$ cat config.mk
export PLATFORM = ihp-sg13g2
export DESIGN_NAME = fifo_word_packer_flat
export DESIGN_NICKNAME = d
export VERILOG_FILES = /design/src/rtl/fifo_word_packer_if.sv /design/src/rtl/fifo_word_packer.sv /design/src/flat_wrapper.sv
export SDC_FILE = /design/constraint.sdc
export NUM_CORES = 1
export LEC_CHECK = 0
export BUFFER_PORTS_ARGS = -buffer_cell sg13g2_buf_2
export CELL_PAD_IN_SITES_DETAIL_PLACEMENT = 1
export CELL_PAD_IN_SITES_GLOBAL_PLACEMENT = 1
export CORE_MARGIN = 24
export CORE_UTILIZATION = 41
export DETAILED_ROUTE_END_ITERATION = 10
export PLACE_DENSITY = 0.84
export SETUP_SLACK_MARGIN = 0.2
export SYNTH_ARGS = -nofsm -noshare
export SYNTH_HDL_FRONTEND = slang
export SYNTH_SLANG_ARGS = --single-unit
$ cat constraint.sdc
create_clock -name clk_i -period 1.07 [get_ports clk_i]
set_clock_uncertainty 0.05 [all_clocks]
set_input_delay 0.107 -clock clk_i [delete_from_list [all_inputs] [get_ports clk_i]]
set_output_delay 0.107 -clock clk_i [all_outputs]
set_load 0.01 [all_outputs]
$ cat src/rtl/fifo_word_packer_if.sv
// -----------------------------------------------------------------------------
// fifo_word_packer_if
// Bundles the FIFO read port and the packed-word valid/ready port of
// fifo_word_packer. Signal names keep the packer's point of view (_i = into the
// packer, _o = out of the packer).
//   master : the packer itself
//   slave  : the environment (FIFO read side plus the wide downstream sink)
// -----------------------------------------------------------------------------
interface fifo_word_packer_if #(
    parameter int WIDTH = 8,
    parameter int RATIO = 4
);
    localparam int BYTES_W = $clog2(RATIO) + 1;

    // FIFO read side
    logic                   fifo_empty_i;
    logic [WIDTH-1:0]       fifo_rdata_i;
    logic                   fifo_rd_en_o;

    // Packed-word output side
    logic [WIDTH*RATIO-1:0] word_o;
    logic                   word_valid_o;
    logic                   word_ready_i;
    logic [BYTES_W-1:0]     word_bytes_o;

    modport master (
        input  fifo_empty_i,
        input  fifo_rdata_i,
        input  word_ready_i,
        output fifo_rd_en_o,
        output word_o,
        output word_valid_o,
        output word_bytes_o
    );

    modport slave (
        output fifo_empty_i,
        output fifo_rdata_i,
        output word_ready_i,
        input  fifo_rd_en_o,
        input  word_o,
        input  word_valid_o,
        input  word_bytes_o
    );
endinterface

$ cat src/rtl/fifo_word_packer.sv
// -----------------------------------------------------------------------------
// fifo_word_packer
// Read-clock-domain consumer for the async FIFO. Pops WIDTH-bit entries and
// packs RATIO consecutive entries into one little-endian wide word (first
// entry read lands in lane 0), presented on a valid/ready port.
//
// Read latency of the FIFO is one cycle: a read issued in cycle n delivers its
// data in cycle n+1, where it is captured into the next free lane.
//
// Optional feature macro: PACK_FLUSH_EN
//   defined   : a partial word is flushed after TIMEOUT idle cycles, with
//               word_bytes_o giving the number of valid lanes.
//   undefined : partial words wait for more entries; word_bytes_o == RATIO
//               whenever word_valid_o is high.
// -----------------------------------------------------------------------------
module fifo_word_packer #(
    parameter int WIDTH   = 8,
    parameter int RATIO   = 4,
    parameter int TIMEOUT = 16
) (
    input  logic                clk_i,
    input  logic                rst_i,
    fifo_word_packer_if.master  bus
);
    localparam int CW = $clog2(RATIO) + 1;

    typedef enum logic {
        FILL = 1'b0,
        FULL = 1'b1
    } state_e;

    state_e                       state;
    logic   [CW-1:0]              cnt;        // lanes already captured
    logic                         pend;       // a read was issued last cycle
    logic   [RATIO-1:0][WIDTH-1:0] lanes;     // assembly register
    logic   [CW:0]                inflight;   // captured + still in flight
    logic                         rd_en;
    logic                         slot_free;
    logic                         capture;
    logic                         last_capture;
    logic                         flush;

    assign inflight     = {1'b0, cnt} + {{CW{1'b0}}, pend};
    assign slot_free    = !bus.word_valid_o || bus.word_ready_i;
    assign capture      = pend && (state == FILL);
    assign last_capture = capture && (cnt == CW'(RATIO - 1));

    // Read request: only in FILL, never while empty, never beyond the lanes left.
    // NOTE: every always_comb output gets a default first so no path leaves it
    // unassigned, which would otherwise infer a latch.
    always_comb begin
        rd_en = 1'b0;
        if (!rst_i && !bus.fifo_empty_i && (state == FILL) &&
            (inflight < (CW+1)'(RATIO))) begin
            rd_en = 1'b1;
        end
    end

    assign bus.fifo_rd_en_o = rd_en;

`ifdef PACK_FLUSH_EN
    localparam int IW = $clog2(TIMEOUT + 1);

    logic [IW-1:0] idle_cnt;
    logic          idle_cycle;

    // A partial word is waiting and nothing is arriving or available.
    assign idle_cycle = (state == FILL) && (cnt != '0) && !pend && bus.fifo_empty_i;
    assign flush      = (state == FILL) && (cnt != '0) && !pend &&
                        (idle_cnt == IW'(TIMEOUT)) && slot_free;

    // Idle counter: counts consecutive idle cycles, saturating at TIMEOUT.
    always_ff @(posedge clk_i) begin
        if (rst_i) begin
            idle_cnt <= '0;
        end else if (flush || !idle_cycle) begin
            idle_cnt <= '0;
        end else if (idle_cnt != IW'(TIMEOUT)) begin
            idle_cnt <= idle_cnt + IW'(1);
        end
    end
`else
    logic unused_timeout;

    assign flush          = 1'b0;
    assign unused_timeout = ^TIMEOUT;
`endif

    // Packing FSM: capture lanes in FILL, hand the word to the output slot in FULL.
    // NOTE: sequential state uses non-blocking assignments so every register
    // samples the pre-edge values regardless of statement order.
    always_ff @(posedge clk_i) begin
        if (rst_i) begin
            state            <= FILL;
            cnt              <= '0;
            pend             <= 1'b0;
            // NOTE: the assembly register is reset (and re-cleared on every
            // load) because a flushed partial word must present 0 in its
            // unused upper lanes.
            lanes            <= '0;
            bus.word_o       <= '0;
            bus.word_valid_o <= 1'b0;
            bus.word_bytes_o <= '0;
        end else begin
            pend <= rd_en;

            if (bus.word_valid_o && bus.word_ready_i) begin
                bus.word_valid_o <= 1'b0;
            end

            case (state)
                FILL: begin
                    if (capture) begin
                        for (int i = 0; i < RATIO; i++) begin
                            if (cnt == CW'(i)) begin
                                lanes[i] <= bus.fifo_rdata_i;
                            end
                        end
                        cnt <= cnt + CW'(1);
                        if (last_capture) begin
                            state <= FULL;
                        end
                    end else if (flush) begin
                        bus.word_o       <= lanes;
                        bus.word_valid_o <= 1'b1;
                        bus.word_bytes_o <= cnt;
                        cnt              <= '0;
                        lanes            <= '0;
                    end
                end
                FULL: begin
                    if (slot_free) begin
                        bus.word_o       <= lanes;
                        bus.word_valid_o <= 1'b1;
                        bus.word_bytes_o <= CW'(RATIO);
                        cnt              <= '0;
                        lanes            <= '0;
                        state            <= FILL;
                    end
                end
                default: state <= FILL;
            endcase
        end
    end
endmodule

$ cat src/flat_wrapper.sv
// flat-port wrapper written by rule: the top's interface ports become plain ports
module fifo_word_packer_flat 
#(
    parameter int WIDTH   = 8,
    parameter int RATIO   = 4,
    parameter int TIMEOUT = 16
)
  (clk_i, rst_i, bus_fifo_empty_i, bus_fifo_rdata_i, bus_word_ready_i, bus_fifo_rd_en_o, bus_word_o, bus_word_valid_o, bus_word_bytes_o);
  fifo_word_packer_if #(.WIDTH(WIDTH), .RATIO(RATIO)) bus_i ();
  input  logic clk_i;
  input  logic rst_i;
  input wire logic [$bits(bus_i.fifo_empty_i)-1:0] bus_fifo_empty_i;
  input wire logic [$bits(bus_i.fifo_rdata_i)-1:0] bus_fifo_rdata_i;
  input wire logic [$bits(bus_i.word_ready_i)-1:0] bus_word_ready_i;
  output wire logic [$bits(bus_i.fifo_rd_en_o)-1:0] bus_fifo_rd_en_o;
  output wire logic [$bits(bus_i.word_o)-1:0] bus_word_o;
  output wire logic [$bits(bus_i.word_valid_o)-1:0] bus_word_valid_o;
  output wire logic [$bits(bus_i.word_bytes_o)-1:0] bus_word_bytes_o;
  assign bus_i.fifo_empty_i = bus_fifo_empty_i;
  assign bus_i.fifo_rdata_i = bus_fifo_rdata_i;
  assign bus_i.word_ready_i = bus_word_ready_i;
  assign bus_fifo_rd_en_o = bus_i.fifo_rd_en_o;
  assign bus_word_o = bus_i.word_o;
  assign bus_word_valid_o = bus_i.word_valid_o;
  assign bus_word_bytes_o = bus_i.word_bytes_o;
  fifo_word_packer #(.WIDTH(WIDTH), .RATIO(RATIO), .TIMEOUT(TIMEOUT)) u_core (.clk_i(clk_i), .rst_i(rst_i), .bus(bus_i));
endmodule
# Word-level counts from Yosys, hierarchy flattened
# Index checks and enable logic that the tools add are counted.
[word_totals]
reg_bits = 73
input_bits = 12
output_inout_bits = 37
word_cells = 62
[op_classes]
addsub = 2
n_lt_le_gt_ge = 1
eq_ne = 9
n_mux = 22
bitwise_logic = 1
reduce_logical = 17
[ops]
columns = ["operator", "count"]
rows = [
  ["two-way mux 32 bit", 4],
  ["case mux 32 bit (2 select lines)", 1],
  ["two-way mux 8 bit", 4],
  ["two-way mux 3 bit", 4],
  ["AND reduction 3 bit", 4],
  ["!= test 2 bit (second input constant)", 5],
  ["equality test 3 x 2 -> 1 bit (second input constant)", 2],
  ["logical AND 1 bit", 6],
  ["two-way mux 1 bit", 6],
  ["case mux 3 bit (2 select lines)", 1],
  ["adder 3 x 1 -> 4 bit", 1],
  ["< comparator 4 x 3 -> 1 bit (second input constant)", 1],
  ["case mux 1 bit (2 select lines)", 2],
  ["AND reduction 2 bit", 2],
  ["adder 3 x 1 -> 3 bit (second input constant)", 1],
  ["equality test 3 x 1 -> 1 bit (second input constant)", 1],
  ["zero test 1 bit", 3],
  ["zero test 3 bit", 1],
  ["!= test 2 x 1 -> 1 bit (second input constant)", 1],
  ["logical OR 1 bit", 1],
  ["inverter 1 bit", 1],
]

# Longest topological paths before layout
# Gate-level depths: netlist of the first run.
[depth]
ltp_word = 6
depth_mapped = 7
mapped_depth_nobuf = 4

# Least setup slack after synthesis of the first run
# No wires, ideal clock.
[synth_timing]
path_type = "register to register"
from = "reg u_core.state"
to = "reg u_core.lanes[10] in the netlist's numbering"
setup_ns = 0.122
t_arrival_ns = 0.884
required_time_ns = 0.898
setup_slack_ns = 0.014
stages_incl_launch_ff = 6
path_buffers = 1
synth_period_minus_slack_ns = 1.056
cell_sequence = "dfrbpq_1 buf_16 inv_8 nand2_2 nor4_2 mux2_1"
[synth_via]
elab_chain_cells = 4
elab_cells_between_ends = 7
classes_between = "eq/ne (3); mux (1); bitwise (1); reduce/logical (2)"
[synth_rtl]
columns = ["element", "line_no", "source"]
rows = [
  ["start: declaration", "fifo_word_packer.sv:32", "state_e state;"],
  ["start signal: assignment", "fifo_word_packer.sv:94", "state <= FILL;"],
  ["start signal: assignment", "fifo_word_packer.sv:121", "state <= FULL;"],
  ["start signal: assignment", "fifo_word_packer.sv:138", "state <= FILL;"],
  ["inverter 1 bit", "fifo_word_packer.sv:45, fifo_word_packer.sv:111", ""],
  ["logical AND 1 bit", "fifo_word_packer.sv:45", "assign capture = pend && (state == FILL);"],
  ["!= test 2 x 1 -> 1 bit (no source line)", "n/a", ""],
  ["AND reduction 3 bit (no source line)", "n/a", ""],
  ["end signal: indexed assignment", "fifo_word_packer.sv:116", "lanes[i] <= bus.fifo_rdata_i;"],
  ["end: declaration", "fifo_word_packer.sv:35", "logic [RATIO-1:0][WIDTH-1:0] lanes;"],
]
# Several ways; a longest one is shown, not always the timed one.
# A chain may end at the register's enable or synchronous reset.

# Worst setup path in the final report of the first run
[layout_timing]
from = "reg u_core.cnt[2]"
to = "reg u_core.lanes[5] in the netlist's numbering"
[layout_via]
elab_chain_cells = 3
[layout_rtl]
columns = ["element", "line_no", "source"]
rows = [
  ["start: declaration", "fifo_word_packer.sv:33", "logic [CW-1:0] cnt;"],
  ["start signal: assignment", "fifo_word_packer.sv:119", "cnt <= cnt + CW'(1);"],
  ["zero test 3 bit", "fifo_word_packer.sv:115", "if (cnt == CW'(i)) begin"],
  ["!= test 2 bit (no source line)", "n/a", ""],
  ["AND reduction 3 bit (no source line)", "n/a", ""],
]
# No other way between the ends.

==> metrics.md, run 1 <==
| Metric | Value |
|---|---|
| H-tree level count | 4 |
| Fin crit share | 109% |
| N_taps | 0 |
| Area growth from synthesis to layout | 57.0% |
| CTS clock-pin slew for the worst setup and hold paths | 40 ps |
| Via density | 5.89 |
| Detailed Routing Iterations Pass 1 | 4 |
| Cells after Synth | about 300 |
| Synth Cell Area | 0.00555 mm^2 |
| Worst EP required | around 1200 ps |
| Seq cells post-synth | 71 |
| Crit. End Element | register |
| Ant. Diodes | 0 |
| Routed wire per std cell | 32.2 um |
| Cell-internal power | around 5.0 mW |
| Area of the multi-input gates | 0.00215 mm^2 |
| Starting Density | 42.2% |
| Final hold vios | 2 |
| Drt drc | 0 |
| DPL Wire Length | 8670 um |
| F_max | 860 MHz |
| Seq pwr share | between 60% and 70% |
| Combinational Power Share | 4.7% |
| TNS Setup | -1650 ps |
| Grt ovf | 0 |
| Final setup vio count | 34 |
| Clk sinks | 71 |
| Slew @ Worst Pin | 261 ps |
| Failing checks | hold timing, fanout limit, setup timing |
| Max-fanout violation count | 1 |
| Detailed Route Iter0 Violations | 247 |
| Final wirelength | 17000 um |
| Die Span Y | approximately 160 um |
| Tmin final | 1160 ps |
| Status | finished, violations left |
| CTS Root Cell | buf_4 |
| Worst hold path class | input port to register |
| Final Wtd Congestion | 0.502 |
| Share of layout cells above drive strength 1 | 41.9% |
| Top cells by area, synth | dfrbpq_1, nand2_1, a21oi_1 |
| Pleak | ~290 nW |
| Yosys top cell area share | 62.6% |
| Power per standard cell area | roughly 700 mW/mm^2 |
| # port buffers | 46 |
| Inserted Clock Buffers | 17 |
| RSZ-0062 raised after global routing | true |
| Min-delay src | bus_fifo_empty_i |
| Final Hold Slack | -83.7 ps |
| Most common cell after layout, fill and taps aside | tiehi |
| Maximum vdd ir drop | 9.16 mV |
| Die width | 164 um |
| Vias | slightly above 3000 |
| Worst skew pair latency | 350 ps |
| Crit path max fanout | 7 |
| Most frequent cells in the layout | tiehi, buf_2, dfrbpq_1 |
| CP startpoint | u_core.cnt[2]$_SDFFE_PP0P_ |
| Max clock buf depth | 2 |
| Core Box Area | 0.0132 mm^2 |
| Pin count of the biggest net entering global routing | 17 |
| Io pins | 49 |
| Post-synth top area cell | dfrbpq_1 |
| CTS tree | done |
| Number of max-cap violations | 0 |
| Relative slew slack | 89.6% |
| # fillers | 810 |
| Critical path arrival | 1280 ps |
| Crit path kind | register to register |
| Post-synth cell types | 27 |
| Synth Warn # | 1 |
| Max-slew violation count | 0 |
| Nets@finish | around 530 |
| Reg area | roughly 0.0035 mm^2 |
| Clock power frac | 34.2% |
| Initial antenna violation count | 0 |
| Place WS | -12.8 ps |
| CP Launch Type | register |
| R2r startpoint | u_core.cnt[2]$_SDFFE_PP0P_ |
| First-pass GRT wire length | 22500 um |
| Vias in the first global route | 2996 |
| Cell row count | 30 |
| Post-DRT Antenna Nets | 0 |
| Switching share of power | approximately 17% |
| DIE AREA | 0.0270 mm^2 |
| Net Switching | 1.01 mW |
| All-Layer GR Usage | 7.73% |
| Final worst slack | -92.7 ps |
| Syn_area_per_cell | 18.1 um^2 |
| Seq/Total Area, Yosys | 62.6% |
| Post-cts hold buffer count | 8 |
-- synth_stat cells (all sizes together) --
| cell | number |
|---|---|
| tielo | 1 |
| nand4 | 1 |
| nor2b | 1 |
| nor2 | 2 |
| inv | 12 |
| o21ai | 24 |
| nand3b | 1 |
| and2 | 12 |
| nand3 | 29 |
| nand2b | 2 |
| nor3 | 1 |
| nor4 | 2 |
| tiehi | 1 |
| mux2 | 8 |
| a21oi | 37 |
| buf | 23 |
| nand2 | 76 |
| or2 | 1 |
| xnor2 | 1 |
| dfrbpq | 71 |
-- stage by stage --
step	power, mW	utilization (%)	instance area, um^2	cells	hold slack (ps)
floorplan	3.78	-	6170	377	181
global placement	3.82	50.8	6690	438	228
detailed placement	3.83	50.8	6690	438	235
CTS	5.88	64.0	8420	516	-118
global route	6.11	66.2	8720	528	-98.3
finish	5.96	66.2	8720	528	-83.7
-- per-layer routing --
| layer | up-vias | routed length (um) | GRT usage [%] |
|---|---|---|---|
| Metal5 | - | 0 | 0 |
| Metal4 | 0 | 1050 | 0.102 |
| Metal3 | 130 | 6250 | 10.6 |
| Metal2 | 1548 | 9730 | 21.6 |
| Metal1 | 1431 | - | - |
-- what timing repair did --
item	4_1_cts	5_1_grt
setup buffers	38	12
endpoints found under the hold margin	25	2
endpoints found under the setup margin	70	72
resized for setup	121	46
pin swaps	54	41
-- sequential cells by signal (all words and copies together) (netlist names) --
| register | count |
|---|---|
| u_core.bus.word_bytes_o | 1 |
| u_core.bus.word_o | 32 |
| u_core.bus.word_valid_o | 1 |
| u_core.cnt | 3 |
| u_core.lanes | 32 |
| u_core.pend | 1 |
| u_core.state | 1 |
-- power groups by stage --
stage | clock network, mW | logic, mW | registers, mW
2_1_floorplan | 0 | 0.107 | 3.67
3_3_place_gp | 0 | 0.152 | 3.67
3_5_place_dp | 0 | 0.157 | 3.67
4_1_cts | 2.01 | 0.229 | 3.64
5_1_grt | 2.17 | 0.302 | 3.64
6_report | 2.04 | 0.281 | 3.64
-- final cells by class --
class | count | share of cell area, %
sequential | 71 | 40.0
multi-input combinational | 198 | 24.7
timing repair buffer | 142 | 22.7
tie | 73 | 6.08
clock buffer | 23 | 4.99
inverter | 12 | 0.999
clock inverter | 9 | 0.562
-- path summary, 6_finish.rpt --
kind	endpoint	slack, ps	depth (start not counted)
hold reg to reg	u_core.bus.word_o[16]$_SDFFE_PP0P_	250	2
setup / recovery	u_core.lanes[5]$_SDFFE_PP0P_	-90	6
hold / removal	u_core.pend$_SDFF_PP0_	-80	3
setup reg to reg	u_core.lanes[5]$_SDFFE_PP0P_	-90	6
-- critical path, stage by stage, from the launching register on --
cell and delay (ps):
dfrbpq_2 190, buf_2 110, nor2_1 120, nand3b_1 130, buf_1 100, buf_4 100, o21ai_1 190
-- logic make-up after synthesis --
family / synth area share (%)
buffers and inverters: 5.26
XOR/XNOR: 0.261
other: 0.261
AO/OA/AOI/OAI: 10.1
flip-flops: 62.6
AND/OR/NAND/NOR: 18.9
multiplexers: 2.61
Power figures use the tool's default switching activity.
==> run 2: changes to the inputs <==
- BUFFER_PORTS_ARGS: -buffer_cell sg13g2_buf_2 -> -buffer_cell sg13g2_buf_4
- CORE_MARGIN: 24 -> default
==> metrics.md, run 2 (synthesized netlist as in run 1, its figures left out) <==
| Metric | Value |
|---|---|
| Die width | 151 um (-7.9%) |
| Most common cell after layout, fill and taps aside | tiehi |
| CTS Root Cell | buf_4 |
| Fin crit share | 105% (-3.7 points) |
| Share of layout cells above drive strength 1 | 41.7% (-0.19 points) |
| Most frequent cells in the layout | tiehi, dfrbpq_1, nand2_2 |
| Max-slew violation count | 0 (unchanged) |
| Routed wire per std cell | 26.6 um (-17%) |
| Tmin final | 1120 ps (-39.8 ps) |
| Drt drc | 0 (unchanged) |
| Final setup vio count | 7 (-79%) |
| Final hold vios | 1 (-1) |
| Crit-path slowest cell | dfrbpq_2 |
| Power per standard cell area | 674 mW/mm^2 (-1.4%) |
| RSZ-0062 raised after global routing | true |
| # fillers | 781 (-3.6%) |
| Relative slew slack | 90.4% (+0.83 points) |
| DPL Wire Length | 8250 um (-4.8%) |
| Largest stage delay on the critical path | 200 ps (about the same) |
| Post-layout util | 66.2% (about the same) |
| Crit. End Element | register |
| Core Box Area | 0.0131 mm^2 (-0.41%) |
| Clk sinks | 71 (unchanged) |
| Worst EP required | 1230 ps (+40 ps) |
| Vias | 2628 (-15%) |
| Pleak | 300 nW (+3.4%) |
| Initial antenna violation count | 0 (unchanged) |
| First-pass GRT wire length | 19500 um (-13%) |
| # port buffers | 46 (unchanged) |
| All-Layer GR Usage | 7.67% (-0.054 points) |
| F_max | 891 MHz (+3.5%) |
| Failing checks | hold timing, fanout limit, setup timing |
| DIE AREA | 0.0229 mm^2 (-15%) |
| Max-fanout violation count | 1 (unchanged) |
| Crit path max fanout | 8 (+1) |
| N_taps | 0 (unchanged) |
| Reg area | 0.00349 mm^2 (-0.10%) |
| Inserted Clock Buffers | 17 (unchanged) |
| Io pins | 49 (unchanged) |
| Detailed Routing Iterations Pass 1 | 4 (unchanged) |
| Final Hold Slack | -4.96 ps (+78.7 ps) |
| Ant. Diodes | 0 (unchanged) |
| Die Span Y | 151 um (-7.9%) |
| Slew @ Worst Pin | 240 ps (-20.9 ps) |
| Post-DRT Antenna Nets | 0 (unchanged) |
| Area of the multi-input gates | 0.00219 mm^2 (+1.7%) |
| CP Launch Type | register |
| Nets@finish | 503 (-4.6%) |
| Worst hold path class | input port to register |
| Maximum vdd ir drop | 7.70 mV (-16%) |
| Worst skew pair latency | 340 ps (about the same) |
| Crit path kind | register to register |
| Delay-heaviest family, CP | buffers and inverters |
| TNS Setup | -275 ps (+1370 ps) |
| Via density | 5.21 (-11%) |
| Final worst slack | -52.9 ps (+39.8 ps) |
| H-tree level count | 4 (unchanged) |
| Grt ovf | 0 (unchanged) |
| Starting Density | 42.3% (+0.17 points) |
| Pin count of the biggest net entering global routing | 17 (unchanged) |
| CTS clock-pin slew for the worst setup and hold paths | 30 ps (about the same) |
| Final Wtd Congestion | 0.510 (+1.7%) |
| CP bufs+invs | 4 (+1) |
| Cell row count | 30 (unchanged) |
| Detailed Route Iter0 Violations | 152 (-38%) |
| Area growth from synthesis to layout | 56.3% |
| Status | finished, violations left |
| Reg2reg setup slack | -50 ps (+40 ps) |
| Final wirelength | 13400 um (-21%) |
| Vias in the first global route | 2828 (-5.6%) |
| CTS tree | done |
| Number of max-cap violations | 0 (unchanged) |
| Critical-path cell list | buf_1 > nor2b_2 > buf_1 > nand3_1 > buf_4 > buf_2 > nand3_1 > o21ai_1 |
| Max clock buf depth | 2 (unchanged) |
| Critical path arrival | 1290 ps (about the same) |
| Largest registers | u_core.bus.word_o: 32 flops, u_core.lanes: 32 flops, u_core.cnt: 3 flops |
## run 2: cell types whose count changed in the layout (fill, tap and decap cells not counted)
cell	delta
buf_2	-55
buf_4	+47
nand2_1	-13
nand2_2	+13
buf_1	-8
buf_8	-8
inv_1	+4
inv_2	-4
a21oi_1	+2
a21oi_2	-2
dfrbpq_1	+2
dfrbpq_2	-2
## run 2: layer usage
layer   share of wire (%)  up-vias  wire [um]  global-route usage (%)
Metal1                  -     1385          -                       -
Metal2                 62     1211       8310                    21.0
Metal3                 37       29       4920                    11.0
Metal4                1.4        3        187                       0
Metal5              0.022        -          3                       0
## run 2: where the power goes
group | internal (mW) | switching [mW] | total [mW]
Combinational | 0.0913 | 0.137 | 0.229
Sequential | 3.62 | 0.0160 | 3.64
Clock | 1.21 | 0.769 | 1.98
Total | 4.93 | 0.922 | 5.85
## run 2: layout make-up
type | instances | share of cell area (%)
tie | 73 | 6.10
sequential | 71 | 40.1
clock inverter | 9 | 0.564
timing repair buffer | 118 | 22.0
multi-input combinational | 198 | 25.2
inverter | 12 | 0.920
clock buffer | 23 | 5.02
## run 2: worst register-to-register path, stage delays in order (launching register included)
cell      delay [ps]
dfrbpq_2         200
buf_1             90
nor2b_2          100
buf_1            120
nand3_1          100
buf_4            110
buf_2            110
nand3_1           70
o21ai_1           50
## run 2: worst paths after layout
check / startpoint / end / cells after the start
setup / recovery: u_core.state$_SDFF_PP0_ / u_core.lanes[18]$_SDFFE_PP0P_ / 8
hold / removal: bus_fifo_empty_i / u_core.pend$_SDFF_PP0_ / 4
setup reg to reg: u_core.state$_SDFF_PP0_ / u_core.lanes[18]$_SDFFE_PP0P_ / 8
hold reg to reg: u_core.bus.word_bytes_o[2]$_SDFFE_PP0P_ / u_core.bus.word_bytes_o[2]$_SDFFE_PP0P_ / 2
## run 2: repair_timing
action	CTS	global route
hold buffers	6	2
hold endpoints to repair	18	7
resized for setup	94	64
pin swaps	30	28
endpoints found under the setup margin	70	71
setup buffers	22	6
## run 2: stage by stage
step / instance area [um^2] / setup slack (ps) / total power, mW / cells
floorplan: 6170 / 28.2 / 3.78 / 377
global placement: 6900 / 58.2 / 3.83 / 435
detailed placement: 6910 / -89.7 / 3.84 / 436
CTS: 8210 / 4.98 / 5.86 / 496
global route: 8680 / -121 / 6.04 / 504
finish: 8680 / -52.9 / 5.85 / 504
